`src/rtl/instruction_fetch_controller_pkg.sv`:
```
// Shared definitions for the instruction fetch controller: state encoding,
// datapath widths and the sequential-PC helper.
package instruction_fetch_controller_pkg;

  localparam int XLEN        = 32;
  localparam int INSTR_BYTES = 4;
  localparam int BUF_DEPTH   = 2;

  typedef enum logic [1:0] {
    ST_IDLE  = 2'd0,
    ST_RUN   = 2'd1,
    ST_HOLD  = 2'd2,
    ST_FAULT = 2'd3
  } fetch_state_e;

  // Wraps naturally at 2^32, so FFFF_FFFC steps to 0000_0000.
  function automatic logic [XLEN-1:0] next_pc(input logic [XLEN-1:0] pc);
    return pc + XLEN'(INSTR_BYTES);
  endfunction

endpackage

```
`src/rtl/instruction_fetch_controller_fetch_buffer.sv`:
```
// Two-entry {instr, pc} FIFO between the memory response and decode.
// Head is held in dedicated registers so the decode-facing outputs are registered.
module fetch_buffer
  import instruction_fetch_controller_pkg::*;
(
  input  logic            clk,
  input  logic            rst_n,
  input  logic            flush,
  input  logic            push,
  input  logic [XLEN-1:0] push_instr,
  input  logic [XLEN-1:0] push_pc,
  input  logic            pop,
  output logic [1:0]      occupancy,
  output logic            head_valid,
  output logic [XLEN-1:0] head_instr,
  output logic [XLEN-1:0] head_pc
);

  logic [1:0]      count;
  logic [XLEN-1:0] tail_instr;
  logic [XLEN-1:0] tail_pc;
  logic            do_pop;

  assign do_pop     = pop & (count != 2'd0);
  assign occupancy  = count;
  assign head_valid = (count != 2'd0);

  always_ff @(posedge clk or negedge rst_n) begin
    if (!rst_n) begin
      count      <= 2'd0;
      head_instr <= '0;
      head_pc    <= '0;
      tail_instr <= '0;
      tail_pc    <= '0;
    end else if (flush) begin
      count <= 2'd0;
    end else begin
      unique case ({push, do_pop})
        2'b11: begin
          if (count == 2'd1) begin
            head_instr <= push_instr;
            head_pc    <= push_pc;
          end else begin
            head_instr <= tail_instr;
            head_pc    <= tail_pc;
            tail_instr <= push_instr;
            tail_pc    <= push_pc;
          end
        end
        2'b01: begin
          head_instr <= tail_instr;
          head_pc    <= tail_pc;
          count      <= count - 2'd1;
        end
        2'b10: begin
          if (count == 2'd0) begin
            head_instr <= push_instr;
            head_pc    <= push_pc;
          end else begin
            tail_instr <= push_instr;
            tail_pc    <= push_pc;
          end
          count <= count + 2'd1;
        end
        default: ;
      endcase
    end
  end

endmodule

```
`src/rtl/instruction_fetch_controller.sv`:
```
// Instruction fetch sequencer: PC, credit-based issue to a one-cycle-latency
// instruction memory, redirect kill/flush, loader hold and misaligned-target fault.
module instruction_fetch_controller
  import instruction_fetch_controller_pkg::*;
#(
  parameter logic [XLEN-1:0] RESET_PC = 32'h0000_0000
) (
  input  logic            clk,
  input  logic            rst_n,
  input  logic            halt,
  input  logic            redirect_valid,
  input  logic [XLEN-1:0] redirect_pc,
  output logic            imem_en,
  output logic [XLEN-1:0] imem_addr,
  input  logic [XLEN-1:0] imem_rdata,
  output logic            fetch_valid,
  output logic [XLEN-1:0] fetch_instr,
  output logic [XLEN-1:0] fetch_pc,
  input  logic            fetch_ready,
  output logic            misalign_err
);

  fetch_state_e    state_q, state_d;
  logic [XLEN-1:0] pc_q;
  logic            inflight_p1;
  logic [XLEN-1:0] issued_pc_p1;
  logic            misalign_q;

  logic            redirect_ok;
  logic            redirect_bad;
  logic            pop;
  logic            push;
  logic            issue;
  logic            credit_ok;
  logic [1:0]      occupancy;

  assign redirect_ok  = redirect_valid & (redirect_pc[1:0] == 2'b00);
  assign redirect_bad = redirect_valid & (redirect_pc[1:0] != 2'b00);
  assign pop          = fetch_valid & fetch_ready;

  // Reads already issued count against buffer space so a response never overflows.
  assign credit_ok = ({1'b0, occupancy} + {2'b00, inflight_p1}) < (3'd2 + {2'b00, pop});
  assign issue     = (state_q == ST_RUN) & ~halt & ~redirect_valid & credit_ok;

  // Any redirect kills the response arriving this cycle.
  assign push = inflight_p1 & ~redirect_valid;

  assign imem_en      = issue;
  assign imem_addr    = pc_q;
  assign misalign_err = misalign_q;

  always_comb begin
    state_d = state_q;
    unique case (state_q)
      ST_IDLE: state_d = ST_RUN;
      ST_RUN:  if (halt)  state_d = ST_HOLD;
      ST_HOLD: if (!halt) state_d = ST_RUN;
      default: state_d = ST_FAULT;
    endcase
    if (redirect_bad) state_d = ST_FAULT;
  end

  always_ff @(posedge clk or negedge rst_n) begin
    if (!rst_n) begin
      state_q     <= ST_IDLE;
      pc_q        <= RESET_PC;
      inflight_p1 <= 1'b0;
      misalign_q  <= 1'b0;
    end else begin
      state_q     <= state_d;
      inflight_p1 <= issue;
      misalign_q  <= misalign_q | redirect_bad;
      if (redirect_ok && state_q != ST_FAULT) begin
        pc_q <= redirect_pc;
      end else if (issue) begin
        pc_q <= next_pc(pc_q);
      end
    end
  end

  // ---- memory access stage -> response stage ----
  always_ff @(posedge clk) begin
    if (issue) issued_pc_p1 <= pc_q;
  end

  fetch_buffer u_buffer (
    .clk        (clk),
    .rst_n      (rst_n),
    .flush      (redirect_valid),
    .push       (push),
    .push_instr (imem_rdata),
    .push_pc    (issued_pc_p1),
    .pop        (pop),
    .occupancy  (occupancy),
    .head_valid (fetch_valid),
    .head_instr (fetch_instr),
    .head_pc    (fetch_pc)
  );

endmodule

```
`config.mk`:
```
export PLATFORM = asap7
export DESIGN_NAME = instruction_fetch_controller
export DESIGN_NICKNAME = d
export VERILOG_FILES = /design/src/rtl/instruction_fetch_controller_pkg.sv /design/src/rtl/instruction_fetch_controller_fetch_buffer.sv /design/src/rtl/instruction_fetch_controller.sv
export SDC_FILE = /design/constraint.sdc
export NUM_CORES = 1
export LEC_CHECK = 0
export ABC_AREA = 0
export BUFFER_PORTS_ARGS = -buffer_cell BUFx2_ASAP7_75t_R
export CAP_MARGIN = 15
export CORE_ASPECT_RATIO = 1.25
export CORE_MARGIN = 1.2
export CORE_UTILIZATION = 40
export CORNER = BC
export CTS_CLUSTER_DIAMETER = 40
export DETAILED_ROUTE_END_ITERATION = 10
export SLEW_MARGIN = 20
export SYNTH_ARGS = -nofsm -noshare
export SYNTH_HDL_FRONTEND = slang
export SYNTH_SLANG_ARGS = --single-unit
export TNS_END_PERCENT = 5
```
`constraint.sdc`:
```
# times in ps, capacitances in fF
create_clock -name clk -period 270 [get_ports clk]
set_input_delay 13.5 -clock clk [delete_from_list [all_inputs] [get_ports clk]]
set_output_delay 13.5 -clock clk [all_outputs]
set_load 2 [all_outputs]
```
==> impl_metrics.toml, run 1 <==
[outcome]
status = "complete, no violations"

[sta]
tightest_slew_ps = 147
timing.final.crit_share = 0.947
period_minus_slack_ps = 256
rsz0062_at_grt = "no"
hold_viol_final = 0
max_slew_margin = 0.542
fmax_ghz = 3.91
setup_viol = 0
fin_tns_setup_ps = 0
slew_violations = 0
fin_skew_ps = 4.08
layout_setup_ws_ps = 14.4

[routing]
drt_iter0_drc = 252
m3_length_um = 1450
m4_wirelength_um = 272
drc = 0
ant_nets = 0
drt_pass1_iterations = 4
vias = 10344
wl_m2_um = 1180
avgViaCountPerCell = 6.27
wl_per_cell_um = 1.80
drt-total-wl_um = 2980

[global_route]
grt_pass1_vias = 9643
overflow = 0
grt_first_pass_wirelength_um = 4790
grt_max_degree = 57
grt.total_usage = 0.0853

[floorplan]
io_pins = 168
die_w_um = 18.8
dieArea_um2 = 431
row_count = 75
core_um2 = 330
start_util = 0.407
die_h_um = 22.9

[finish]
area_delta_synth_final_pct = 33.2
final_nets = 1557
fillCellCount = 1832
layout-drive-gt1-share = 0.433
diodes = 0

[setup_path]
cp_slowest_cell = "DFFASRHQNx1"
reg2regPathDepth = 6
r2r-end = "imem_addr[31]"
crit_end = "imem_en"
ff2ff_setup_slack_ps = 16
critPathLaunchType = "register"
crit_arrival_ps = 242
cp-end-kind = "primary output"
crit_fanout = 14
required_ps = 257
critical-path-max-stage-delay_ps = 54
crit_type = "reg2out"
critPathLaunch = "state_q[1]"
r2r-start = "imem_addr[6]"
path_cells = "INVx1, OR4x1, OR2x2, INVx2, BUFx3, BUFx2"

[clock_tree]
root_buffer = "BUFx4"
cts_inserted_buffers = 17
clk_pin_slew_ps = 15
cts_resized = 0
h-tree-depth = 4
cts_tree = "done"
cts_max_path_buffers = 2
clock_sinks = 190
clock_latency_ps = 64

[synthesis]
synth_top_area_cell = "DFFASRHQNx1"
synth_seq_cells = 190
yosysTopAreaCellShare = 0.451
synth_top_cells_by_area = "DFFASRHQNx1 (45%), NAND2x1 (8.5%), DFFHQNx1 (6.5%)"
yosysWarnings = 1
synth_cells = 931
ys_seq_area_frac = 0.516
synth_cell_types = 38
synth_area_um2 = 135
syn_avg_cell_area_um2 = 0.145

[place]
port_buffers = 163
gp_congestion = 0.513
dpl.hpwl_um = 1990
pre_cts_ws_ps = 33.5

[power]
netSwitchingPower_mw = 0.565
internal_power_mw = 1.47
pwr-share-clk = 0.423
max-vdd-ir-drop_mv = 5.24
comb_power_share = 0.127
leakage_nw = 103
p_seq_frac = 0.451
switching_share = 0.278
power.total_mw = 2.04
powerDensity_nw_per_um2 = 11400

[run]
drv_cap = 0

[worst_hold_path]
hold_path_class = "in2async"
-- synth_stat cells (all sizes together) --
| master | instances |
|---|---|
| DFFASRHQN | 160 |
| XOR2 | 1 |
| XNOR2 | 8 |
| AO221 | 5 |
| AND5 | 2 |
| TIELO | 1 |
| OA21 | 65 |
| AOI211 | 1 |
| OR3 | 15 |
| OAI21 | 8 |
| AOI221 | 1 |
| NOR2 | 33 |
| INV | 138 |
| AO32 | 5 |
| OAI22 | 1 |
| MAJ | 1 |
| AO22 | 3 |
| NAND3 | 1 |
| AO222 | 6 |
| TIEHI | 1 |
| NAND2 | 130 |
| OR2 | 5 |
| NOR3 | 3 |
| OR4 | 22 |
| OA211 | 66 |
| OR5 | 6 |
| AND3 | 3 |
| DFFHQN | 30 |
| AND4 | 3 |
| AND2 | 19 |
| AO21 | 88 |
| BUF | 65 |
| AOI21 | 35 |
-- final cells by class --
cell class	count	area, um2	share of cell area
multi-input cells	536	54.1	0.302
clock inverters	11	0.991	0.00553
repair buffers	441	33.1	0.184
tie cells	164	7.17	0.0400
inverters	138	6.05	0.0338
flip-flops and latches	190	69.4	0.387
well taps	150	4.37	0.0244
clock buffers	21	4.05	0.0226
-- worst min-delay path by stage --
stage                         start             to  slack [ps]  cells past startpoint
floorplan                     rst_n  imem_addr[10]          -3                      0
global placement    redirect_pc[17]  imem_addr[17]          29                      2
detailed placement  redirect_pc[17]  imem_addr[17]          29                      2
CTS                 redirect_pc[12]  imem_addr[12]      0.0005                      5
global route         redirect_pc[3]   imem_addr[3]         0.7                      5
finish                        rst_n  imem_addr[27]           3                      5
-- worst max-delay path, delay by kind of cell (launching register included) --
kind / cells / cell delay, ps
DFF: 1 / 54
buffers and inverters: 4 / 71
and+or+nand+nor: 2 / 50
-- through the flow --
step / hold WS (ps) / utilization / cell area [um2] / std cells
2_1_floorplan: -3.40 / - / 142 / 1093
3_3_place_gp: 28.8 / 0.472 / 156 / 1368
3_5_place_dp: 29.0 / 0.472 / 156 / 1368
4_1_cts: 0.000500 / 0.541 / 179 / 1646
5_1_grt: 0.655 / 0.543 / 179 / 1651
6_report: 3.01 / 0.543 / 179 / 1651
-- metal layers --
layer / track usage / share of wire
M2: 0.202 / 0.40
M3: 0.169 / 0.49
M4: 0.0239 / 0.091
M5: 0.0234 / 0.026
M6: 0 / 0
M7: 0 / 0
-- logic make-up after synthesis --
family	Yosys count	synth area share
compound gates	284	0.225
xor+xnor	9	0.0107
fa+ha+maj	1	0.000975
buf+inv	203	0.0818
flops	190	0.516
other cells	2	0.000650
simple gates	242	0.165
-- cell usage in the layout, fill, tap and decap left out, types with 5 or more instances in the layout --
master / count
AND2x2: 19
AO21x1: 88
AO221x1: 5
AO222x2: 6
AOI21x1: 35
BUFx10: 16
BUFx2: 411
BUFx3: 22
BUFx6f: 8
DFFASRHQNx1: 160
DFFHQNx1: 30
INVx1: 137
NAND2x1: 130
NOR2x1: 33
OA211x2: 66
OA21x2: 65
OAI21x1: 8
OR2x2: 5
OR3x1: 11
OR4x1: 22
OR5x1: 6
TIEHIx1: 160
XNOR2x2: 8
-- registers in the layout (all words and copies together) (netlist names) --
register	cells
issued_pc_p1	30
u_buffer.tail_instr	32
u_buffer.head_instr	32
u_buffer.tail_pc	30
misalign_err	1
imem_addr	30
inflight_p1	1
state_q	2
u_buffer.head_pc	30
u_buffer.occupancy	2
-- timing repair --
item	CTS	global route
hold buffers	246	3
setup buffers	0	2
setup endpoints to repair	0	1
hold endpoints to repair	142	3
-- power groups by stage --
stage | logic, mW | clock network [mW] | registers, mW
final | 0.258 | 0.860 | 0.918
after floorplan | 0.104 | 0 | 0.938
after CTS | 0.257 | 0.875 | 0.918
after detailed placement | 0.188 | 0 | 0.940
after global placement | 0.187 | 0 | 0.940
after global routing | 0.273 | 0.906 | 0.920
Power figures use the tool's default switching activity.
==> run 2: changes to the inputs <==
- CORE_UTILIZATION: 40 -> 50
- PLACE_DENSITY: not set -> 0.73
==> run 2 against run 1 <==
Sequential share of layout area grew 0.11 points. Total power shrank 1.3%. Critical path depth is the same. Critical path type unchanged. Largest cell class unchanged. Largest power group unchanged. Highest routed layer unchanged.
==> impl_metrics.toml, run 2 (synthesized netlist as in run 1, its figures left out) <==
[sta]
max_slew_margin = 0.585
slew_violations = 0
setup_viol = 0
tightest_slew_ps = 133
hold_viol_final = 0
period_minus_slack_ps = 260
fmax_ghz = 3.84
fin_skew_ps = 4.40
fin_worst_hold_slack_ps = 2.65
timing.final.crit_share = 0.964

[finish]
multi_input_area_um2 = 54.1
diodes = 0
reg_top3 = "u_buffer.head_instr x32, u_buffer.tail_instr x32"
fin_area_um2 = 179
final_common_cell = "BUFx2"
final_nets = 1552
area_delta_synth_final_pct = 32.8
fillCellCount = 1434
final_cell_mix = "BUFx2 (407), DFFASRHQNx1 (160), TIEHIx1 (160)"
layout-drive-gt1-share = 0.431
regArea_um2 = 69.4

[floorplan]
row_count = 67
die_h_um = 20.7
io_pins = 168
core_um2 = 264
die_w_um = 17.1
dieArea_um2 = 354
start_util = 0.510

[routing]
vias = 10535
drt_pass1_iterations = 6
avgViaCountPerCell = 6.46
drc = 0
drt_iter0_drc = 249
ant_nets = 0
wl_per_cell_um = 1.77
drt-total-wl_um = 2880

[power]
max-vdd-ir-drop_mv = 5.30
leakage_nw = 103
powerDensity_nw_per_um2 = 11300

[setup_path]
critPathLaunchType = "register"
crit_arrival_ps = 247
required_ps = 257
r2r-start = "imem_addr[6]"
cp-end-kind = "primary output"
r2r-end = "imem_addr[31]"
crit_type = "reg2out"
ff2ff_setup_slack_ps = 15
crit_fanout = 21
reg2regPathDepth = 6

[clock_tree]
root_buffer = "BUFx4"
h-tree-depth = 4
clk_pin_slew_ps = 13
clock_sinks = 190
clock_latency_ps = 64
cts_tree = "done"
cts_inserted_buffers = 17
cts_resized = 0
cts_max_path_buffers = 2

[place]
gp_congestion = 0.548
port_buffers = 163
dpl.hpwl_um = 1880
place_area_um2 = 156

[outcome]
status = "complete, no violations"

[worst_hold_path]
hold-path-cell-count = 5
hold_path_class = "in2reg"
hold_start = "imem_rdata[1]"
hold_end = "u_buffer.tail_instr[1]"

[global_route]
grt.total_usage = 0.0996
overflow = 0
grt_pass1_vias = 9734
grt_max_degree = 55
grt_first_pass_wirelength_um = 4660

[run]
drv_cap = 0
-- run 2: cell type report --
type                    instances  share of cell area
inverters                     138              0.0339
tie cells                     164              0.0402
well taps                     134              0.0219
flip-flops and latches        190               0.388
clock buffers                  24              0.0237
clock inverters                 8             0.00375
repair buffers                436               0.186
multi-input cells             536               0.303
-- run 2: timing repair --
item | CTS | global route
hold buffers | 240 | 1
setup endpoints to repair | 0 | 1
setup buffers | 0 | 4
hold endpoints to repair | 135 | 1
-- run 2: through the flow --
step / setup WS (ps) / TNS, ps / util / cells / power (mW)
global placement: 37.6 / 0 / 0.591 / 1353 / 1.12
detailed placement: 34.1 / 0 / 0.591 / 1353 / 1.13
global route: -0.894 / -0.894 / 0.677 / 1630 / 2.06
finish: 9.84 / 0 / 0.677 / 1630 / 2.01
CTS: 3.06 / 0 / 0.676 / 1625 / 2.02
floorplan: 49.9 / 0 / - / 1093 / 1.04
-- run 2: critical path: stages, from the launching register on --
cell and delay [ps]:
DFFASRHQNx1 59, AO21x1 23, AOI21x1 13, OR2x2 21, INVx2 21, BUFx6f 25, BUFx2 18
-- run 2: layer usage --
metal	wire length [um]	vias to the layer above	track usage
M1	-	4031	-
M2	1030	5722	0.231
M3	1460	685	0.203
M4	303	97	0.0285
M5	84	0	0.0251
M6	0	0	0
M7	0	-	0
-- run 2: worst max path at each step --
| stage | depth (start not counted) | start | endpoint | slack, ps |
|---|---|---|---|---|
| 2_1_floorplan | 5 | imem_addr[18] | imem_addr[31] | 50 |
| 3_3_place_gp | 5 | imem_addr[6] | imem_addr[31] | 38 |
| 3_5_place_dp | 5 | imem_addr[6] | imem_addr[31] | 34 |
| 4_1_cts | 6 | u_buffer.occupancy[1] | imem_en | 3 |
| 5_1_grt | 6 | u_buffer.occupancy[1] | imem_en | -0.9 |
| 6_report | 6 | u_buffer.occupancy[1] | imem_en | 10 |
-- run 2: power by group --
| group | internal, mW | switching [mW] |
|---|---|---|
| sequential | 0.894 | 0.0243 |
| clock | 0.443 | 0.392 |
| combinational | 0.132 | 0.124 |
